[config.mk]
export PLATFORM = ihp-sg13g2
export DESIGN_NAME = pc_update_unit_flat
export DESIGN_NICKNAME = d
export VERILOG_FILES = /design/src/rtl/pc_update_if.sv /design/src/rtl/pc_update_unit.sv /design/src/flat_wrapper.sv
export SDC_FILE = /design/constraint.sdc
export NUM_CORES = 1
export LEC_CHECK = 0
export ABC_CLOCK_PERIOD_IN_PS = 1470
export BUFFER_PORTS_ARGS = -buffer_cell sg13g2_buf_1
export CORE_UTILIZATION = 35
export DETAILED_ROUTE_END_ITERATION = 16
export SLEW_MARGIN = 20
export SYNTH_ARGS = -nofsm -noshare
export SYNTH_HDL_FRONTEND = slang
export SYNTH_SLANG_ARGS = --single-unit
[constraint.sdc]
create_clock -name clk -period 1.47 [get_ports clk]
set_clock_uncertainty 0.1 [all_clocks]
set_input_delay 0.147 -clock clk [delete_from_list [all_inputs] [get_ports clk]]
set_output_delay 0.147 -clock clk [all_outputs]
set_load 0.03 [all_outputs]
[src/rtl/pc_update_if.sv]
// Signal bundle between the multicycle datapath/control and the PC update unit.
interface pc_update_if #(
  parameter int WIDTH     = 32,
  parameter int CNT_WIDTH = 16
);
  logic                 pc_write;
  logic                 pc_write_cond;
  logic [2:0]           cond_sel;
  logic                 zero;
  logic                 gt;
  logic [WIDTH-1:0]     next_pc;
  logic                 exc_req;
  logic                 eret;
  logic [WIDTH-1:0]     pc_out;
  logic [WIDTH-1:0]     epc_out;
  logic                 pc_wr_en;
  logic                 branch_taken;
  logic                 misalign;
  logic [CNT_WIDTH-1:0] taken_count;

  // Datapath/control side: drives requests, observes PC state.
  modport master (
    output pc_write, pc_write_cond, cond_sel, zero, gt, next_pc, exc_req, eret,
    input  pc_out, epc_out, pc_wr_en, branch_taken, misalign, taken_count
  );

  // PC update unit side.
  modport slave (
    input  pc_write, pc_write_cond, cond_sel, zero, gt, next_pc, exc_req, eret,
    output pc_out, epc_out, pc_wr_en, branch_taken, misalign, taken_count
  );
endinterface

[src/rtl/pc_update_unit.sv]
// Program-counter register with conditional-branch decode, EPC capture/return,
// misaligned-target trap and a saturating taken-branch debug counter.
module pc_update_unit #(
  parameter int              WIDTH        = 32,
  parameter logic [WIDTH-1:0] RESET_VECTOR = '0,
  parameter logic [WIDTH-1:0] EXC_VECTOR   = WIDTH'(32'h0000_00FC),
  parameter int              CNT_WIDTH    = 16
) (
  input  logic        clk,
  input  logic        reset,
  pc_update_if.slave  bus
);

  typedef enum logic [2:0] {
    C_NEVER  = 3'b000,
    C_EQ     = 3'b001,
    C_NE     = 3'b010,
    C_GT     = 3'b011,
    C_LE     = 3'b100,
    C_LT     = 3'b101,
    C_GE     = 3'b110,
    C_ALWAYS = 3'b111
  } cond_e;

  logic [WIDTH-1:0]     pc_q;
  logic [WIDTH-1:0]     epc_q;
  logic                 branch_taken_q;
  logic                 misalign_q;
  logic [CNT_WIDTH-1:0] taken_count_q;

  logic cond_met;
  logic cond_taken;
  logic wr_req;
  logic aligned;

  function automatic logic [CNT_WIDTH-1:0] sat_inc(input logic [CNT_WIDTH-1:0] v);
    if (&v) sat_inc = v;
    else    sat_inc = v + 1'b1;
  endfunction

  always_comb begin
    cond_met = 1'b0;
    case (cond_e'(bus.cond_sel))
      C_NEVER:  cond_met = 1'b0;
      C_EQ:     cond_met = bus.zero;
      C_NE:     cond_met = ~bus.zero;
      C_GT:     cond_met = bus.gt;
      C_LE:     cond_met = ~bus.gt;
      C_LT:     cond_met = ~bus.gt & ~bus.zero;
      C_GE:     cond_met = bus.gt | bus.zero;
      C_ALWAYS: cond_met = 1'b1;
      default:  cond_met = 1'b0;
    endcase
  end

  assign cond_taken = bus.pc_write_cond & cond_met;
  assign wr_req     = bus.pc_write | cond_taken;
  assign aligned    = (bus.next_pc[1:0] == 2'b00);

  // Exceptions and returns pre-empt any write; misaligned targets trap instead.
  always_ff @(posedge clk) begin
    if (reset) begin
      pc_q           <= RESET_VECTOR;
      epc_q          <= '0;
      branch_taken_q <= 1'b0;
      misalign_q     <= 1'b0;
      taken_count_q  <= '0;
    end else begin
      branch_taken_q <= 1'b0;
      misalign_q     <= 1'b0;
      if (bus.exc_req) begin
        pc_q  <= EXC_VECTOR;
        epc_q <= pc_q;
      end else if (bus.eret) begin
        pc_q <= epc_q;
      end else if (wr_req && !aligned) begin
        pc_q       <= EXC_VECTOR;
        epc_q      <= bus.next_pc;
        misalign_q <= 1'b1;
      end else if (wr_req) begin
        pc_q <= bus.next_pc;
        if (cond_taken) begin
          branch_taken_q <= 1'b1;
          taken_count_q  <= sat_inc(taken_count_q);
        end
      end
    end
  end

  assign bus.pc_wr_en     = ~bus.exc_req & ~bus.eret & wr_req & aligned;
  assign bus.pc_out       = pc_q;
  assign bus.epc_out      = epc_q;
  assign bus.branch_taken = branch_taken_q;
  assign bus.misalign     = misalign_q;
  assign bus.taken_count  = taken_count_q;

endmodule

[src/flat_wrapper.sv]
// flat-port wrapper written by rule: the top's interface ports become plain ports
module pc_update_unit_flat 
#(
  parameter int              WIDTH        = 32,
  parameter logic [WIDTH-1:0] RESET_VECTOR = '0,
  parameter logic [WIDTH-1:0] EXC_VECTOR   = WIDTH'(32'h0000_00FC),
  parameter int              CNT_WIDTH    = 16
)
  (clk, reset, bus_pc_write, bus_pc_write_cond, bus_cond_sel, bus_zero, bus_gt, bus_next_pc, bus_exc_req, bus_eret, bus_pc_out, bus_epc_out, bus_pc_wr_en, bus_branch_taken, bus_misalign, bus_taken_count);
  pc_update_if #(.WIDTH(WIDTH), .CNT_WIDTH(CNT_WIDTH)) bus_i ();
  input  logic clk;
  input  logic reset;
  input wire logic [$bits(bus_i.pc_write)-1:0] bus_pc_write;
  input wire logic [$bits(bus_i.pc_write_cond)-1:0] bus_pc_write_cond;
  input wire logic [$bits(bus_i.cond_sel)-1:0] bus_cond_sel;
  input wire logic [$bits(bus_i.zero)-1:0] bus_zero;
  input wire logic [$bits(bus_i.gt)-1:0] bus_gt;
  input wire logic [$bits(bus_i.next_pc)-1:0] bus_next_pc;
  input wire logic [$bits(bus_i.exc_req)-1:0] bus_exc_req;
  input wire logic [$bits(bus_i.eret)-1:0] bus_eret;
  output wire logic [$bits(bus_i.pc_out)-1:0] bus_pc_out;
  output wire logic [$bits(bus_i.epc_out)-1:0] bus_epc_out;
  output wire logic [$bits(bus_i.pc_wr_en)-1:0] bus_pc_wr_en;
  output wire logic [$bits(bus_i.branch_taken)-1:0] bus_branch_taken;
  output wire logic [$bits(bus_i.misalign)-1:0] bus_misalign;
  output wire logic [$bits(bus_i.taken_count)-1:0] bus_taken_count;
  assign bus_i.pc_write = bus_pc_write;
  assign bus_i.pc_write_cond = bus_pc_write_cond;
  assign bus_i.cond_sel = bus_cond_sel;
  assign bus_i.zero = bus_zero;
  assign bus_i.gt = bus_gt;
  assign bus_i.next_pc = bus_next_pc;
  assign bus_i.exc_req = bus_exc_req;
  assign bus_i.eret = bus_eret;
  assign bus_pc_out = bus_i.pc_out;
  assign bus_epc_out = bus_i.epc_out;
  assign bus_pc_wr_en = bus_i.pc_wr_en;
  assign bus_branch_taken = bus_i.branch_taken;
  assign bus_misalign = bus_i.misalign;
  assign bus_taken_count = bus_i.taken_count;
  pc_update_unit #(.WIDTH(WIDTH), .RESET_VECTOR(RESET_VECTOR), .EXC_VECTOR(EXC_VECTOR), .CNT_WIDTH(CNT_WIDTH)) u_core (.clk(clk), .reset(reset), .bus(bus_i));
endmodule
# Word level (Yosys, flattened, before mapping)
# Index checks and enable logic that the tools add are counted.
[word_totals]
regBits = 82
out_inout_bits = 83
elab_cells = 52
input_bits = 43
[classes]
eq_ne = 8
add_sub_neg = 1
reduce_logical = 13
bitwise = 14
n_mux = 10
[op_table]
columns = ["op", "count"]
rows = [
  ["two-way mux 32 bit", 6],
  ["adder 16 x 1 -> 16 bit, second input constant", 1],
  ["AND reduction 16 bit", 1],
  ["== test 3 bit, second input constant", 4],
  ["two-way mux 8 bit", 1],
  ["one-hot mux 1 bit (8 select lines)", 1],
  ["NOT 1 bit", 7],
  ["== test 3 x 2 -> 1 bit, second input constant", 2],
  ["AND reduction 6 bit", 1],
  ["bitwise AND 1 bit", 5],
  ["OR reduction 5 bit", 1],
  ["nonzero test 4 bit", 1],
  ["== test 3 x 1 -> 1 bit, second input constant", 1],
  ["zero test 3 bit", 1],
  ["nonzero test 3 bit", 1],
  ["OR reduction 3 bit", 1],
  ["zero test 2 bit", 1],
  ["two-way mux 1 bit", 2],
  ["inequality test 2 bit, second input constant", 1],
  ["OR 1 bit", 2],
  ["AND reduction 2 bit", 1],
  ["nonzero test 2 bit", 1],
  ["OR reduction 2 bit", 1],
  ["logical AND 1 bit", 1],
  ["zero test 1 bit", 1],
]

# Logic depth before layout (Yosys ltp)
# Gate-level depths: netlist (run 1).
[depth]
word_depth = 9
mapped_depth = 8
depth_no_buf = 6

# Least setup slack after synthesis (run 1)
# Ideal clock, no wire load.
[synth_path]
path_kind = "reg-to-reg"
start = "register u_core.taken_count_q[7], in the netlist u_core.bus.taken_count[7]"
end = "register u_core.taken_count_q[14], in the netlist u_core.bus.taken_count[14]"
required_time_ps = 1232
period_less_slack_ps = 1340
setup_slack_ps = 130
path_stages_with_launch = 7
path_buffers = 0
setup_time_ps = 138
arrival_time_ps = 1101
cell_sequence = "dfrbpq_1 -> and4_1 -> nand4_1 -> nor2_1 -> and2_1 -> nand4_1 -> a221oi_1"
[synth_via]
elab_chain_cells = 3
word_cells_on_any_way = 4
cone_classes = "add/sub (1); bitwise (1); reduce/logical (2)"
[synth_rtl]
columns = ["element", "line_no", "source"]
rows = [
  ["start: declaration", "pc_update_unit.sv:29", "logic [CNT_WIDTH-1:0] taken_count_q;"],
  ["start signal: assignment", "pc_update_unit.sv:84", "taken_count_q <= sat_inc(taken_count_q);"],
  ["parallel branches: the longest is 3 deep, another holds adder 16 x 1 -> 16 bit", "-", ""],
]
# Several ways; the timed one is not identified.
# A chain may end at the register's enable or synchronous reset.

# Worst setup path in the final report (run 1)
[layout_path]
start = "input bus_cond_sel[2]"
end = "output bus_pc_wr_en"
[layout_via]
elab_chain_cells = 6
word_cells_on_any_way = 13
cone_classes = "eq/ne (7); mux (1); bitwise (4); reduce/logical (1)"
[layout_rtl]
columns = ["element", "line_no", "source"]
rows = [
  ["start: declaration", "flat_wrapper.sv:15", "input wire logic [$bits(bus_i.cond_sel)-1:0] bus_cond_sel;"],
  ["== test 3 bit (tied with other cells)", "pc_update_unit.sv:43", "case (cond_e'(bus.cond_sel))"],
  ["one-hot mux 1 bit (8 select lines) *", "pc_update_unit.sv:43", ""],
  ["bitwise AND 1 bit *", "pc_update_unit.sv:56", "assign cond_taken = bus.pc_write_cond & cond_met;"],
  ["OR 1 bit *", "pc_update_unit.sv:57", "assign wr_req = bus.pc_write | cond_taken;"],
  ["bitwise AND 1 bit * (2 in a row)", "pc_update_unit.sv:90", "assign bus.pc_wr_en = ~bus.exc_req & ~bus.eret & wr_req & aligned;"],
  ["end: declaration", "flat_wrapper.sv:23", "output wire logic [$bits(bus_i.pc_wr_en)-1:0] bus_pc_wr_en;"],
]
# Mark *: on every way between the ends. The rest lies on a longest branch, timed or not.

==> results of run 1 <==
area by class of cell:
| class | instances | area, um2 | share of cell area (%) |
|---|---|---|---|
| sequential | 82 | 4017 | 37.63 |
| clock buffer | 17 | 749.3 | 7.020 |
| inverter | 42 | 228.6 | 2.142 |
| timing repair buffer | 220 | 2056 | 19.26 |
| multi-input combinational | 293 | 2952 | 27.66 |
| clock inverter | 14 | 76.20 | 0.7139 |
| tie | 82 | 595.1 | 5.575 |
worst max-delay path, cell delays in order:
cell      delay, ns
buf_1          0.08
nor2b_2        0.14
a221oi_1       0.14
o21ai_1        0.19
and2_1         0.15
and2_2         0.16
buf_2          0.14
cells in the mapped netlist (8+ instances only):
master and number:
nand2_1 59, a221oi_1 41, nor2b_1 9, a22oi_1 28, buf_2 9, nor2_1 24
inv_1 42, o21ai_1 12, and2_1 8, a21oi_1 59, xor2_1 9, buf_1 21
dfrbpq_1 82
cell families (layout without fill, tap and decap cells):
group	after synthesis	in the layout
other cells	1	82
compound gates	141	141
simple gates	142	142
flops	82	82
buf+inv	79	293
xor+xnor	10	10
routing by layer:
layer / wire, um / part of all wire, % / track usage, % / up-vias
Metal1: - / - / - / 2172
Metal2: 10470 / 55 / 20.99 / 1931
Metal3: 7919 / 42 / 11.28 / 90
Metal4: 549 / 2.9 / 0.06754 / 0
Metal5: 0 / 0 / 0 / -
power by group:
part           internal [mW]  switching, mW
clock network           1.66          0.756
logic                  0.213          0.336
registers               3.12         0.0421
stage by stage:
step                total power, mW  worst slack, ns  utilization (%)
floorplan                     3.476           0.1304                -
global placement              3.670          0.02103            44.35
detailed placement            3.681         -0.08524            44.35
CTS                           6.164          0.02311            50.52
global route                  6.319         -0.01036            50.59
finish                        6.121          0.08723            50.59
state kept, by name (all words and copies together) (netlist names):
name	cells
u_core.bus.pc_out	32
u_core.bus.epc_out	32
u_core.bus.branch_taken	1
u_core.bus.taken_count	16
u_core.bus.misalign	1
repair_timing:
item / in CTS / in global routing
setup buffers: 0 / 2
hold endpoints to repair: 48 / 0
endpoints found under the setup margin: 1 / 2
resized for setup: 1 / 1
hold buffers: 29 / 0
pin swaps: 0 / 4
worst max path at each step:
stage	endpoint	slack (ns)	cells past startpoint
floorplan	u_core.bus.taken_count[14]	0.13	6
global placement	u_core.bus.epc_out[23]	0.02	10
detailed placement	u_core.bus.epc_out[31]	-0.09	10
CTS	bus_pc_wr_en	0.02	8
global route	u_core.bus.epc_out[31]	-0.01	11
finish	bus_pc_wr_en	0.09	7
==> summary.txt, run 1 <==
Drt
  • Vias: 4193
  • Detailed Route WL: 18.94 mm
  • DRC: 0
  • Drt first pass iters: 4
  • Initial DRC count: 233
  • Antenna viol nets, final: 0
  • Drt via density: between 5 and 6
  • WL/cell: 25.25 um

Global route
  • Largest net degree at the start of global routing: 17
  • First-pass GRT wire length: 29.46 mm
  • Initial antenna violation count: 0
  • Vias in the first global route: 4233
  • Overflow after GRT: 0
  • GR Util All Layers: a little under 8%

Yosys
  • Synth warn: 1
  • Post-synthesis area per instance: between 15 and 20 um2
  • Simple-gate share of the synthesized area: 16.42%
  • Sequential area share after synthesis: 52.91%
  • XOR/XNOR share of the synthesized area: 1.912%
  • Top-area cell type share of the netlist area: 52.91%
  • Post-synth cell types: 32
  • Largest family of logic cells by synthesized area: compound AO/OA/AOI/OAI gates
  • Synth Flop Type: dfrbpq_1
  • Mux cell area share after synthesis: 0%
  • Yosys top cell by area: dfrbpq_1
  • FF+latch count, synth: 82
  • Compound-cell area share of the yosys netlist: 20.51%
  • Synthesized cell area: 0.007593 mm2
  • Mapped Cells: 455
  • Synth top area cells: dfrbpq_1 53%, a221oi_1 7.8%, a21oi_1 7.0%

STA
  • Hold Slack: 0.01214 ns
  • Setup TNS: 0 ns
  • Slew headroom: 89.37%
  • Setup violators final: 0
  • Final clock period utilization by the worst path: a little over nine tenths
  • Tmin final: 1.383 ns
  • Final Hold Fails: 0
  • Final count of pins violating max slew: 0
  • Worst slew pin tran: about 0.27 ns
  • Peak Freq: just over 0.7 GHz
  • Max-fanout violation count: 1

Outcome
  • Failing checks: fanout limit
  • Run status: complete, but fails checks

Job
  • Max Cap Viol: 0

Critical path
  • Max FO, Critical Path: 6
  • WP data arrival: between 1 and 1.5 ns
  • Worst EP required: roughly 1.2 ns
  • Critical path launch point: bus_cond_sel[2]
  • Setup CP Type: input pin to output pin
  • Crit. End Element: output pin
  • Startpoint type of the worst setup path: input pin
  • RR Startpoint: u_core.bus.taken_count[7]
  • R2r endpoint: u_core.bus.taken_count[13]
  • Reg2Reg Depth: 6
  • Reg2reg setup slack: slightly below 0.09 ns

Power
  • P per Cell Area: 573.4 mW/mm2
  • Maximum vdd drop: 22.42 mV
  • Leakage power: 710.4 nW

Min path
  • Hold path start: bus_next_pc[3]
  • Sink of the worst hold path: u_core.bus.epc_out[3]
  • Hold depth: 3
  • Min-delay worst type: input pin to flop

Clocking
  • Skew-Pair Late Insertion Delay: 0.29 ns
  • Clock slew at reported path FFs: roughly 0.030 ns
  • CTS tree: done
  • H-tree depth: 4
  • CTS Buf Count: 17
  • Sink Count: 82
  • Clock root buffer: buf_8
  • Longest Clk Path Bufs: 2

Floorplanning
  • # Taps: 0
  • Ports: roughly 130
  • Starting Density: around 36%
  • DIE AREA: 0.03323 mm2
  • Core Footprint: 0.02110 mm2
  • Die Wd: 182.3 um
  • Chip Height: 182.3 um
  • Rows: 38

Layout
  • Net total in the final layout: between 700 and 800
  • FILL cells: 1242
  • Area grow syn2layout: 40.57%
  • Commonest non-fill, non-tap cell in the layout: buf_1
  • # diodes: 0
  • Non-filler cells, final: 750
  • Finished Cell Area: approximately 0.011 mm2
  • Share of cells above drive strength 1: 6.533%
  • Most frequent cells in the layout: 169 x buf_1, 82 x dfrbpq_1, 82 x tiehi

Place
  • Dpl hpwl: 14.93 mm
  • Placed insts: just under 700
  • Port bufs: 125
  • Post-Place Cell Area: roughly 0.0094 mm2
  • RePlAce Congestion: 0.5150
(Power assumes the default switching activity.)
==> inputs of run 2 (changes only) <==
- ABC_AREA: default -> 1
==> run 2 against run 1 <==
Register-to-register slack got worse by 0.23 ns. Fmax decreased by 14%. Critical endpoint is now u_core.bus.taken_count[3]. Sequential power grew 2%. Final cell count increased by 7.5%. The run ends with fanout limit, setup timing unresolved.
==> summary.txt, run 2 <==
Floorplanning
  • Starting Density: 36.10%
  • Rows: 38
  • Core Footprint: 0.02117 mm2
  • Ports: 126
  • DIE AREA: 0.03340 mm2
  • # Taps: 0
  • Die Wd: 182.8 um
  • Chip Height: 182.8 um

Layout
  • # diodes: 0
  • Finished Cell Area: 0.01117 mm2
  • Non-filler cells, final: 806
  • Area grow syn2layout: 46.23%
  • Commonest non-fill, non-tap cell in the layout: buf_1
  • Share of cells above drive strength 1: 11.17%
  • FILL cells: approximately 1.2k
  • Most frequent cells in the layout: 190 x buf_1, 82 x tiehi, 78 x dfrbpq_1
  • Fin util: 52.79%
  • Net total in the final layout: 837

Global route
  • Vias in the first global route: approximately 4.6k
  • Overflow after GRT: 0
  • First-pass GRT wire length: approximately 30 mm
  • Initial antenna violation count: 0
  • Largest net degree at the start of global routing: 17
  • GR Util All Layers: 7.897%

Critical path
  • Startpoint type of the worst setup path: flop
  • Kind of cell adding the most delay to the critical path: simple AND/OR/NAND/NOR gates
  • CP peak stage delay: 0.19 ns
  • Crit path buf inv count: 2
  • RR Startpoint: u_core.bus.taken_count[1]
  • WP depth: 12
  • Worst EP required: approximately 1.6 ns
  • Critical path launch point: u_core.bus.taken_count[1]
  • Crit. End Element: flop
  • Setup CP Type: flop to flop
  • WP data arrival: 1.69 ns
  • Max FO, Critical Path: 8
  • Critical path's slowest cell: dfrbpq_2
  • R2r endpoint: u_core.bus.taken_count[3]
  • Reg2reg setup slack: -0.14 ns
  • Reg2Reg Depth: 12
  • Cell chain of the critical path: nand2_2, nor3_2, nand4_1, nor3_2, nand4_1, nor3_2, nand3_1, buf_4, buf_2, nand3_1, nand2_1, nor2_2
  • CP dominant cell by count: nor3_2
  • Critical Path End: u_core.bus.taken_count[3]

Clocking
  • Longest Clk Path Bufs: 2
  • CTS Buf Count: 17
  • Sink Count: 82
  • H-tree depth: 4
  • CTS tree: done
  • Clock slew at reported path FFs: 0.03 ns
  • Skew-Pair Late Insertion Delay: 0.30 ns
  • Clock root buffer: buf_8

STA
  • Final Hold Fails: 0
  • Final worst setup slack: -0.1383 ns
  • Final clock period utilization by the worst path: 109.4%
  • Setup violators final: 15
  • Worst slew pin tran: 0.2186 ns
  • Max-fanout violation count: 1
  • Unrepaired setup endpoints after global routing: true
  • Peak Freq: 0.6218 GHz
  • Hold Slack: 0.02804 ns
  • Slew headroom: 91.28%
  • Tmin final: 1.608 ns
  • Final count of pins violating max slew: 0
  • Setup TNS: -1.768 ns

Place
  • Placed insts: around 740
  • Post-Place Cell Area: slightly below 0.01 mm2
  • Dpl hpwl: between 10 and 15 mm
  • Port bufs: 125
  • RePlAce Congestion: between 0.5 and 0.6
  • Pre-CTS setup slack: -0.1619 ns

Yosys
  • Yosys top cell by area: dfrbpq_1
  • Synth top area cells: dfrbpq_1 53%, a21oi_1 8.2%, o21ai_1 8.1%
  • Sequential area share after synthesis: 52.57%
  • Post-synth cell types: 25
  • Top-area cell type share of the netlist area: 52.57%
  • FF+latch count, synth: 82
  • Synth warn: 1
  • Most frequent cell after synthesis: dfrbpq_1
  • Mapped Cells: slightly below 500
  • Synthesized cell area: 0.007642 mm2
  • Synth Flop Type: dfrbpq_1
  • Post-synthesis area per instance: 15.79 um2
  • Top post-synthesis cells by count: 82 x dfrbpq_1, 69 x a21oi_1, 68 x o21ai_1

Drt
  • Drt first pass iters: 4
  • WL Metal3: 8.554 mm
  • Detailed Route WL: 18.98 mm
  • Antenna viol nets, final: 0
  • Metal2 WL: 9.970 mm
  • Drt via density: around 5.3
  • WL/cell: 23.55 um
  • Initial DRC count: 237
  • Detail Route Metal4 WL: 457 um
  • DRC: 0
  • Vias: 4286

Outcome
  • Run status: complete, but fails checks
  • Failing checks: fanout limit, setup timing

Power
  • Maximum vdd drop: 8.428 mV
  • Sw Share: 19.19%
  • Sw Pwr: 1.200 mW
  • Final total power: 6.251 mW
  • Logic gate share of total power: 10.0%
  • Internal: approximately 5.1 mW
  • P per Cell Area: between 500 and 600 mW/mm2
  • Leakage power: 702.5 nW
  • Clk pwr share: 38.6%
  • Flop pwr share: 51.4%

Min path
  • Min-delay worst type: input pin to flop

Job
  • Max Cap Viol: 0
-- run 2: metal layers --
layer   vias up  GRT usage, %  part of all wire, %
Metal1     2293             -                    -
Metal2     1903         19.51                   53
Metal3       90         12.73                   45
Metal4        0       0.06718                  2.4
Metal5        -             0                    0
-- run 2: final cells by class --
type | instances | area (um2) | area share (%)
Tie cell | 82 | 595.1 | 5.326
Inverter | 16 | 105.2 | 0.9417
Timing Repair Buffer | 249 | 2346 | 20.99
Clock inverter | 14 | 76.20 | 0.6819
Clock buffer | 17 | 749.3 | 6.706
Sequential cell | 82 | 4024 | 36.01
Multi-Input combinational cell | 346 | 3279 | 29.34
-- run 2: worst min path at each step --
stage | from | end | slack (ns) | cells after the start
2_1_floorplan | bus_pc_write_cond | u_core.bus.branch_taken | 0.16 | 2
3_3_place_gp | u_core.bus.taken_count[15] | u_core.bus.taken_count[15] | 0.20 | 2
3_5_place_dp | u_core.bus.taken_count[15] | u_core.bus.taken_count[15] | 0.21 | 2
4_1_cts | bus_next_pc[3] | u_core.bus.epc_out[3] | 0.007 | 4
5_1_grt | bus_next_pc[3] | u_core.bus.epc_out[3] | 0.01 | 4
6_report | bus_next_pc[3] | u_core.bus.epc_out[3] | 0.03 | 4
-- run 2: logic make-up (layout without fill, tap and decap cells) --
family | Yosys count | count (layout) | share of synthesized area (%)
buffers and inverters | 55 | 296 | 5.366
flip-flops | 82 | 82 | 52.57
AND/OR/NAND/NOR | 172 | 172 | 19.92
other | 1 | 82 | 0.09498
AO/OA/AOI/OAI | 163 | 163 | 19.96
XOR/XNOR | 11 | 11 | 2.090
-- run 2: power groups by stage --
stage	clock (mW)	sequential, mW	combinational [mW]
after floorplan	0	3.33	0.238
after global placement	0	3.23	0.560
after detailed placement	0	3.24	0.570
after CTS	2.46	3.21	0.619
after global routing	2.56	3.22	0.686
final	2.42	3.21	0.623
-- run 2: tightest hold or removal path, cell delays in order --
cell	delay, ns
buf_1	0.05
nand2b_1	0.09
nand3_1	0.05
a21oi_1	0.05
-- run 2: repair_timing --
action,CTS,global route
endpoints found under the setup margin,16,17
pin swaps,1,6
endpoints found under the hold margin,49,0
setup buffers,13,5
gates resized for setup,10,16
hold buffers,28,0
==> inputs of run 3 (changes only) <==
- CORE_UTILIZATION: 35 -> 53
- PLACE_DENSITY: default -> 0.81
- RECOVER_POWER: default -> 50
==> run 3 against run 2 <==
The flow still finishes with violations (fanout limit, setup timing). Sequential cell count unchanged. Routed wire length increased by 7.6%. Via count rose by 12%. Final cell count increased by 3.3%. Final area shrank 1.4%. Clock-buffer cell count unchanged. Global-route usage increased by 3.6 points. Hold slack lost 0.012 ns. Clock power decreased by 40%. Core utilization increased by 26 points.
==> summary.txt, run 3 (synthesis gave the netlist of run 2 again) <==
Outcome
  • Run status: complete, but fails checks
  • Failing checks: fanout limit, setup timing

Min path
  • Min-delay worst type: input pin to flop
  • Hold path start: bus_next_pc[3]
  • Hold depth: 4

STA
  • Unrepaired setup endpoints after global routing: true
  • Final count of pins violating max slew: 0
  • Max-fanout violation count: 1
  • Worst slew pin tran: 0.2083 ns
  • Final worst setup slack: -0.1979 ns
  • Setup violators final: 16
  • Hold Slack: 0.01635 ns
  • Tmin final: about 1.7 ns
  • Peak Freq: 0.5996 GHz
  • Setup TNS: -2.047 ns
  • Slew headroom: 91.69%
  • Final clock period utilization by the worst path: 113.5%
  • Final Hold Fails: 0

Layout
  • Non-filler cells, final: 833
  • Area grow syn2layout: 44.11%
  • Most frequent cells in the layout: 211 x buf_1, 82 x tiehi, 78 x dfrbpq_1
  • Share of cells above drive strength 1: 9.364%
  • # diodes: 0
  • FILL cells: 568
  • Area of the multi-input gates: 0.003228 mm2
  • Net total in the final layout: 864
  • Finished Cell Area: 0.01101 mm2
  • FF/Latch Area: roughly 0.0040 mm2
  • Commonest non-fill, non-tap cell in the layout: buf_1
  • Fin util: 78.64%

Clocking
  • Clock root buffer: buf_4
  • Clock slew at reported path FFs: around 0.04 ns
  • CTS Buf Count: 17
  • Skew-Pair Late Insertion Delay: 0.34 ns
  • Sink Count: between 80 and 90
  • H-tree depth: 4
  • Longest Clk Path Bufs: 2
  • CTS tree: done

Place
  • Pre-CTS setup slack: -0.1479 ns
  • Dpl hpwl: between 10 and 15 mm
  • Placed insts: 740
  • RePlAce Congestion: between 0.5 and 0.6
  • Post-Place Cell Area: 0.009663 mm2
  • Port bufs: 125

Critical path
  • Startpoint type of the worst setup path: flop
  • Crit. End Element: flop
  • Worst EP required: 1.59 ns
  • Cell chain of the critical path: nand2_2, nor3_2, buf_1, buf_1, buf_1, buf_1, buf_1, buf_1, buf_1, buf_1, buf_1, nand2_1, nor2_1, xnor2_1, nand3_1, nand2_1, nor2_1
  • Kind of cell adding the most delay to the critical path: buffers and inverters
  • Setup CP Type: flop to flop
  • RR Startpoint: u_core.bus.taken_count[1]
  • WP depth: 17
  • CP dominant cell by count: buf_1
  • Critical path launch point: u_core.bus.taken_count[1]
  • CP peak stage delay: 0.19 ns
  • Critical path's slowest cell: dfrbpq_2
  • WP data arrival: 1.79 ns
  • Max FO, Critical Path: 3
  • Crit path buf inv count: 9
  • Reg2Reg Depth: 17

Global route
  • Top Usage Layer GRT: Metal2
  • Metal3 Resource Use GR: 15.68%
  • Initial antenna violation count: 0
  • Largest net degree at the start of global routing: 17
  • Vias in the first global route: 4755
  • Metal4 Use GR: 1.257%
  • First-pass GRT wire length: around 31 mm
  • Overflow after GRT: 0
  • Metal2 Use GR: 31.07%
  • GR Util All Layers: a little under an eighth

Drt
  • DRC: 0
  • Drt first pass iters: 5
  • Antenna viol nets, final: 0
  • Vias: 4809
  • WL/cell: 24.53 um
  • Detailed Route WL: ~20 mm
  • Drt via density: 5.773
  • WL Metal3: 8.044 mm
  • Detail Route Metal4 WL: 1.610 mm
  • Metal2 WL: 10.77 mm
  • Initial DRC count: between 400 and 500

Floorplanning
  • Die Wd: 155.1 um
  • Chip Height: 155.1 um
  • Starting Density: 54.57%
  • DIE AREA: 0.02405 mm2
  • Rows: 31
  • # Taps: 0
  • Ports: 126
  • Core Footprint: 0.01401 mm2

Power
  • Logic gate share of total power: 11.8%
  • Maximum vdd drop: 9.737 mV
  • P per Cell Area: 480.3 mW/mm2
  • Clk pwr share: between 20% and 30%
  • Flop pwr share: just over 60%
  • Internal: around 4.2 mW
  • Final total power: 5.290 mW
  • Sw Share: 19.95%
  • Leakage power: around 270 nW
  • Sw Pwr: 1.056 mW

Job
  • Max Cap Viol: 0
run 3: cell types whose count changed in the layout (fill, tap and decap cells not counted), sizes merged:
| cell | delta |
|---|---|
| buf | +22 |
| dlygate4sd3 | +5 |
run 3: final timing paths:
path / endpoint / slack [ns]
max: u_core.bus.taken_count[6] / -0.20
min: u_core.bus.epc_out[3] / 0.02
max reg2reg: u_core.bus.taken_count[6] / -0.20
min reg2reg: u_core.bus.taken_count[15] / 0.22
run 3: final cells by class:
class | count | share of cell area [%]
Sequential cell | 82 | 36.54
Multi-Input combinational cell | 346 | 29.31
Timing Repair Buffer | 276 | 23.56
Inverter | 16 | 0.9390
Clock inverter | 14 | 0.6919
Tie cell | 82 | 5.404
Clock buffer | 17 | 3.558
run 3: per-layer routing:
metal	up-vias	part of all wire, %
Metal5	-	0.044
Metal1	2349	-
Metal2	2197	53
Metal3	259	39
Metal4	4	7.9
run 3: worst register-to-register path: cells and delay by family (launching register included):
family        cells  stage delay (ns)
buf+inv           9             0.64
simple gates      7             0.50
flops             1             0.19
xor+xnor          1             0.11
run 3: what timing repair did:
item	in CTS	in global routing
pin swaps	6	5
hold buffers	33	0
resized for setup	8	10
setup buffers	17	14
endpoints found under the hold margin	57	0
endpoints found under the setup margin	15	17
run 3: power groups by stage:
stage          sequential (mW)  clock [mW]  combinational (mW)
3_5_place_dp              3.24           0               0.551
5_1_grt                   3.22        1.57               0.685
2_1_floorplan             3.33           0               0.238
4_1_cts                   3.21        1.47               0.608
3_3_place_gp              3.23           0               0.533
6_report                  3.21        1.46               0.624
